<file path="config.mk">
export PLATFORM = ihp-sg13g2
export DESIGN_NAME = mem_stage
export DESIGN_NICKNAME = d
export VERILOG_FILES = /design/src/rtl/mem_stage.sv
export SDC_FILE = /design/constraint.sdc
export NUM_CORES = 1
export LEC_CHECK = 0
export CAP_MARGIN = 30
export CORE_UTILIZATION = 62
export DETAILED_ROUTE_END_ITERATION = 8
export DONT_BUFFER_PORTS = 1
export HOLD_SLACK_MARGIN = 0.08
export PLACE_DENSITY = 0.82
export SYNTH_ARGS = -nofsm -noshare
export SYNTH_HDL_FRONTEND = slang
export SYNTH_SLANG_ARGS = --single-unit
</file>
<file path="constraint.sdc">
create_clock -name clk -period 1.94 [get_ports clk]
set_clock_uncertainty 0.1 [all_clocks]
set_input_delay 0.097 -clock clk [delete_from_list [all_inputs] [get_ports clk]]
set_output_delay 0.097 -clock clk [all_outputs]
set_load 0.02 [all_outputs]
</file>
<file path="src/rtl/mem_stage.sv">
// MEM stage of the multithreaded pipeline. Runs loads and stores over a
// req/gnt/rvalid data-memory handshake. Issues thread-control commands and
// drives the registered MEM/WB outputs that EX forwards from.
module mem_stage #(
  parameter int unsigned TIMEOUT = 255,
  parameter int unsigned NTRD    = 8
) (
  input  logic                    clk,
  input  logic                    rst_n,
  input  logic [31:0]             ins_mem,
  input  logic [31:0]             pc_mem,
  input  logic [31:0]             addr_mem,
  input  logic [31:0]             exe_data_mem,
  input  logic [$clog2(NTRD)-1:0] trd_mem,
  input  logic [4:0]              reg_wr_mem,
  input  logic                    wr_en_mem,
  input  logic                    wb_sel_mem,
  input  logic [1:0]              mem_ctrl_mem,
  input  logic [1:0]              trd_ctrl_mem,
  input  logic [$clog2(NTRD)-1:0] obj_trd_mem,
  input  logic                    stall,
  input  logic                    flushMEM,
  output logic                    dmem_req,
  output logic                    dmem_we,
  output logic [31:0]             dmem_addr,
  output logic [31:0]             dmem_wdata,
  input  logic                    dmem_gnt,
  input  logic                    dmem_rvalid,
  input  logic [31:0]             dmem_rdata,
  output logic                    trd_cmd_valid,
  output logic [1:0]              trd_cmd,
  output logic [$clog2(NTRD)-1:0] trd_cmd_id,
  output logic [$clog2(NTRD)-1:0] trd_cmd_src,
  output logic [31:0]             ins_wb,
  output logic [31:0]             pc_wb,
  output logic [$clog2(NTRD)-1:0] trd_wb,
  output logic [4:0]              reg_wr_wb,
  output logic                    wr_en_wb,
  output logic [31:0]             wb_data_wb,
  output logic                    stall_mem,
  output logic                    bus_err_mem
);

  localparam int unsigned TrdW = $clog2(NTRD);
  localparam int unsigned CntW = $clog2(TIMEOUT + 1);

  typedef enum logic [1:0] {
    StIdle,
    StReq,
    StRdWait,
    StDrain
  } state_e;

  state_e          state_q, state_d;
  logic [CntW-1:0] cnt_q, cnt_d;
  logic            retired_q, retired_d;

  logic [31:0]     ins_wb_q, pc_wb_q, wb_data_wb_q;
  logic [TrdW-1:0] trd_wb_q;
  logic [4:0]      reg_wr_wb_q;
  logic            wr_en_wb_q;

  logic is_load, is_store, need_acc, aligned, misalign, timeout;
  logic req, done, tmo_hit, complete, err, retire, is_cmd;

  // Decode the instruction currently held in MEM.
  always_comb begin
    is_load  = (mem_ctrl_mem == 2'b01);
    is_store = (mem_ctrl_mem == 2'b10);
    need_acc = (is_load | is_store) & ~flushMEM & ~retired_q;
    aligned  = (addr_mem[1:0] == 2'b00);
    misalign = need_acc & ~aligned;
    timeout  = (state_q != StIdle) & (cnt_q == CntW'(TIMEOUT - 1));
    is_cmd   = (trd_ctrl_mem == 2'b01) | (trd_ctrl_mem == 2'b10);
  end

  // Access FSM: next state, request strobe and access-completion flags.
  always_comb begin
    state_d = state_q;
    req     = 1'b0;
    done    = 1'b0;
    tmo_hit = 1'b0;
    unique case (state_q)
      StIdle: begin
        req = need_acc & aligned;
        if (req) begin
          if (!dmem_gnt)    state_d = StReq;
          else if (is_load) state_d = StRdWait;
          else              done    = 1'b1;
        end
      end
      StReq: begin
        req = need_acc & aligned;
        if (!req) begin
          // Flushed (or address moved): drop the request.
          state_d = StIdle;
        end else if (dmem_gnt) begin
          if (is_load) begin
            state_d = StRdWait;
          end else begin
            done    = 1'b1;
            state_d = StIdle;
          end
        end else if (timeout) begin
          tmo_hit = 1'b1;
          state_d = StIdle;
        end
      end
      StRdWait: begin
        if (dmem_rvalid) begin
          // A flush in the same cycle just discards the data.
          done    = need_acc;
          state_d = StIdle;
        end else if (flushMEM) begin
          state_d = StDrain;
        end else if (timeout) begin
          tmo_hit = 1'b1;
          state_d = StIdle;
        end
      end
      StDrain: begin
        if (dmem_rvalid) begin
          state_d = StIdle;
        end else if (timeout) begin
          tmo_hit = 1'b1;
          state_d = StIdle;
        end
      end
      default: state_d = StIdle;
    endcase
  end

  // Timeout counter runs while waiting in one state and restarts on any move.
  always_comb begin
    cnt_d = '0;
    if ((state_q != StIdle) && (state_d == state_q)) begin
      cnt_d = cnt_q + CntW'(1);
    end
  end

  // Retire bookkeeping: a frozen instruction must not retire twice.
  always_comb begin
    err       = misalign | tmo_hit;
    complete  = ~need_acc | misalign | done | tmo_hit;
    retire    = complete & ~retired_q & ~flushMEM & (state_q != StDrain);
    retired_d = stall & (retired_q | retire);
  end

  // State, timeout counter and retired flag.
  always_ff @(posedge clk or negedge rst_n) begin
    if (!rst_n) begin
      state_q   <= StIdle;
      cnt_q     <= '0;
      retired_q <= 1'b0;
    end else begin
      state_q   <= state_d;
      cnt_q     <= cnt_d;
      retired_q <= retired_d;
    end
  end

  // MEM/WB register: loads on retire, otherwise holds with a write-enable bubble.
  always_ff @(posedge clk or negedge rst_n) begin
    if (!rst_n) begin
      ins_wb_q     <= '0;
      pc_wb_q      <= '0;
      trd_wb_q     <= '0;
      reg_wr_wb_q  <= '0;
      wb_data_wb_q <= '0;
      wr_en_wb_q   <= 1'b0;
    end else begin
      wr_en_wb_q <= retire & wr_en_mem & (reg_wr_mem != 5'd0) & ~err;
      if (retire) begin
        ins_wb_q     <= ins_mem;
        pc_wb_q      <= pc_mem;
        trd_wb_q     <= trd_mem;
        reg_wr_wb_q  <= reg_wr_mem;
        wb_data_wb_q <= wb_sel_mem ? dmem_rdata : exe_data_mem;
      end
    end
  end

  // Outputs. Combinational strobes are forced low while reset is asserted.
  always_comb begin
    dmem_req      = rst_n & req;
    dmem_we       = mem_ctrl_mem[1];
    dmem_addr     = addr_mem;
    dmem_wdata    = exe_data_mem;
    stall_mem     = rst_n & ((need_acc & aligned & ~complete) | (state_q == StDrain));
    bus_err_mem   = rst_n & err;
    trd_cmd_valid = rst_n & retire & is_cmd;
    trd_cmd       = trd_ctrl_mem;
    trd_cmd_id    = obj_trd_mem;
    trd_cmd_src   = trd_mem;
    ins_wb        = ins_wb_q;
    pc_wb         = pc_wb_q;
    trd_wb        = trd_wb_q;
    reg_wr_wb     = reg_wr_wb_q;
    wr_en_wb      = wr_en_wb_q;
    wb_data_wb    = wb_data_wb_q;
  end

endmodule

</file>
==> flow_metrics.py <==
metrics = {
    "synthesis": {
        "yosysSeqAreaShare": 0.571,
        "syn_area_per_cell_sq_um": 23.7,
        "ys_ff_latch": 116,
        "syn-num-nets": 603,
        "syn-instance-count": 420,
        "syn-cell-area_sq_um": 9960,
        "ys_warn_count": 1,
        "synth_cell_types": 32,
        "synthFlopType": "dfrbpq_1",
    },
    "clocking": {
        "cts.htree.levels": 5,
        "cts_buffers": 49,
        "cts.sinks": 116,
        "insertion_delay_ns": 0.42,
        "clk_transition_reported_paths_ns": 0.05,
        "tritoncts": "done",
        "clock_path_buffers": 3,
        "cts-root-buf": "buf_4",
    },
    "power_and_ir_drop": {
        "leakagePower_nw": 308,
        "p_per_area_nw_per_um2": 532,
        "ir_drop_mv": 14.6,
    },
    "job": {
        "drv_cap": 0,
    },
    "critical_path": {
        "timing.rr.start": "retired_q",
        "cpMaxStageDelayCell": "dlygate4sd3_1",
        "worstSetupPathType": "flip-flop to flip-flop",
        "critPathMaxStageDelay_ns": 0.43,
        "endpoint_kind": "flip-flop",
        "crit_fanout": 8,
        "cp.required_ns": 2.15,
        "worst_setup_path_start_kind": "flip-flop",
        "critPathCapture": "pc_wb[16]",
        "crit_start": "retired_q",
        "cp_cell_sequence": "or4_1 > a221oi_1 > nand2b_2 > o21ai_1 > buf_8 > buf_4 > mux2_1 > dlygate4sd3_1",
        "arrival_ns": 2.15,
        "reg2reg_depth": 8,
        "r2r_end": "pc_wb[16]",
        "r2r_slack_ns": -0.006,
    },
    "cells_and_area": {
        "area_growth_pct": 36.4,
        "stdcell_count": 626,
        "drive_gt1_frac": 0.125,
        "antenna_cells": 0,
        "finalNetCount": 799,
        "fillers": 381,
    },
    "global_route": {
        "antenna_found_initial": 1,
        "grt_pass1_vias": 3728,
        "globalRoute.totalOverflow": 0,
        "grt_max_degree": 119,
        "grt_usage": 0.115,
        "grt_first_pass_wirelength_um": 32400,
    },
    "floorplanning": {
        "dieWidth_um": 162,
        "num_tap_cells": 0,
        "ios": 365,
        "die_area_sq_um": 26200,
        "coreArea_sq_um": 15700,
        "start_util": 0.632,
        "die_h_um": 162,
        "fp-row-count": 33,
    },
    "drt": {
        "vias": 4369,
        "via_per_inst": 6.98,
        "wl_metal2_um": 16300,
        "routedWlPerCell_um": 46.8,
        "drt_drc_violations_left": 0,
        "final_antenna_net_count": 0,
        "highest_layer": "Metal5",
        "drt_iter0_markers": 467,
        "drt_wl_total_um": 29300,
        "wl_metal4_um": 1610,
        "firstDrtPassIters": 4,
        "route.metal3.wl_um": 11400,
    },
    "placed_design": {
        "port_buffers": 0,
        "placed_cells": 352,
        "hpwl_um": 14200,
        "routabilityCongestion": 0.569,
    },
    "timing": {
        "max-slew-margin-rel": 0.819,
        "drv_slew": 0,
        "worst_pin_slew_ns": 0.453,
        "tns_ns": -0.00636,
        "setup_slack_ns": -0.00636,
        "finalSetupViolCount": 1,
        "drv_fanout": 2,
        "period_minus_slack_ns": 1.95,
        "hold_viol_final": 0,
        "fmax_ghz": 0.514,
        "timing.final.crit_share": 1.00,
    },
    "outcome": {
        "violations": "max-fanout violations, negative setup slack",
        "outcome": "finished with violations",
    },
    "min_path": {
        "hold_class": "primary input to flip-flop",
    },
}
-- through the flow --
stage / utilization / setup WS, ns / total power [mW] / hold WS [ns] / instance area, sq um
2_1_floorplan: - / 0.479 / 4.59 / 0.0940 / 9960
3_3_place_gp: 0.582 / 0.257 / 4.60 / 0.0941 / 9170
3_5_place_dp: 0.582 / 0.198 / 4.62 / 0.0941 / 9170
4_1_cts: 0.746 / 0.00498 / 6.75 / -0.305 / 11700
5_1_grt: 0.862 / -0.0816 / 7.40 / 0.0458 / 13600
6_report: 0.862 / -0.00636 / 7.23 / 0.0828 / 13600
-- worst max-delay path, delay by kind of cell (launching register included) --
family | cells | cell delay (ns)
flops | 1 | 0.19
mux | 1 | 0.19
buf+inv | 3 | 0.71
simple gates | 2 | 0.30
compound gates | 2 | 0.34
-- flip-flops by register name, summed over array words and instances (netlist names) --
register	flops
pc_wb	32
reg_wr_wb	5
trd_wb	3
wr_en_wb	1
wb_data_wb	32
retired_q	1
cnt_q	8
ins_wb	32
state_q	2
-- layout by cell type (no fill, tap or decap) --
cell / Yosys / routed
buf_8: 6 / 19
xnor2_1: 5 / 5
nor4_2: 1 / 1
or3_1: 1 / 1
nor4_1: 4 / 4
nand4_1: 3 / 3
mux2_1: 132 / 132
nor2_1: 13 / 13
a21oi_2: 1 / 1
o21ai_1: 3 / 3
nand2_1: 6 / 6
a221oi_1: 2 / 2
nor2b_2: 1 / 1
nand3_1: 1 / 1
nor2b_1: 1 / 1
or2_1: 1 / 1
buf_2: 0 / 8
and4_1: 3 / 3
mux2_2: 5 / 5
nand2b_2: 1 / 1
dlygate4sd3_1: 0 / 205
buf_1: 78 / 18
a21oi_1: 4 / 4
dfrbpq_1: 116 / 110
buf_4: 2 / 35
or4_1: 1 / 1
dfrbpq_2: 0 / 6
and2_1: 5 / 5
inv_1: 4 / 16
buf_16: 6 / 1
nor3_1: 1 / 1
a21o_1: 1 / 1
and3_1: 1 / 1
nand2b_1: 6 / 6
xor2_1: 5 / 5
-- logic make-up after synthesis --
group                     synth area share
AOI/OAI and AO/OA                   0.0120
and+or+nand+nor                     0.0485
xor gates and xnor gates            0.0146
buffers and inverters                0.104
DFF                                  0.571
muxes                                0.251
-- worst min-delay path by stage --
stage,from,end,depth (start not counted)
final,ins_mem[3],ins_wb[3],2
after global routing,ins_mem[3],ins_wb[3],2
after CTS,rst_n,ins_wb[14],0
after detailed placement,addr_mem[21],dmem_addr[21],0
after global placement,addr_mem[21],dmem_addr[21],0
after floorplan,rst_n,cnt_q[0],0
-- final cells by class --
class / count / area, sq um / area share
multi-input cells: 208 / 3240 / 0.239
clock inverters: 12 / 65.3 / 0.00481
flip-flops and latches: 116 / 5690 / 0.419
repair buffers: 237 / 3700 / 0.272
inverters: 4 / 21.8 / 0.00160
clock buffers: 49 / 856 / 0.0631
-- power breakdown --
part | total (mW) | switching, mW | internal, mW
registers | 4.21 | 0.502 | 3.71
clock network | 2.15 | 0.909 | 1.24
logic | 0.859 | 0.266 | 0.593
-- per-layer routing --
layer	vias up	track usage
Metal5	-	0
Metal4	6	0.0108
Metal3	218	0.166
Metal2	2268	0.302
Metal1	1877	-
-- synthesized netlist by cell type (5+ instances only) --
cell | instances | area (sq um)
mux2_1 | 132 | 2400
dfrbpq_1 | 116 | 5680
buf_1 | 78 | 566
nor2_1 | 13 | 94.3
buf_16 | 6 | 272
buf_8 | 6 | 142
nand2_1 | 6 | 43.5
nand2b_1 | 6 | 54.4
and2_1 | 5 | 45.4
mux2_2 | 5 | 99.8
xnor2_1 | 5 | 72.6
xor2_1 | 5 | 72.6
-- timing repair --
action | CTS | global route
hold buffers | 101 | 105
endpoints found under the setup margin | 0 | 14
resized for setup | 0 | 13
setup buffers | 0 | 7
endpoints found under the hold margin | 232 | 197
No activity file was read; power rests on OpenSTA's default activity.
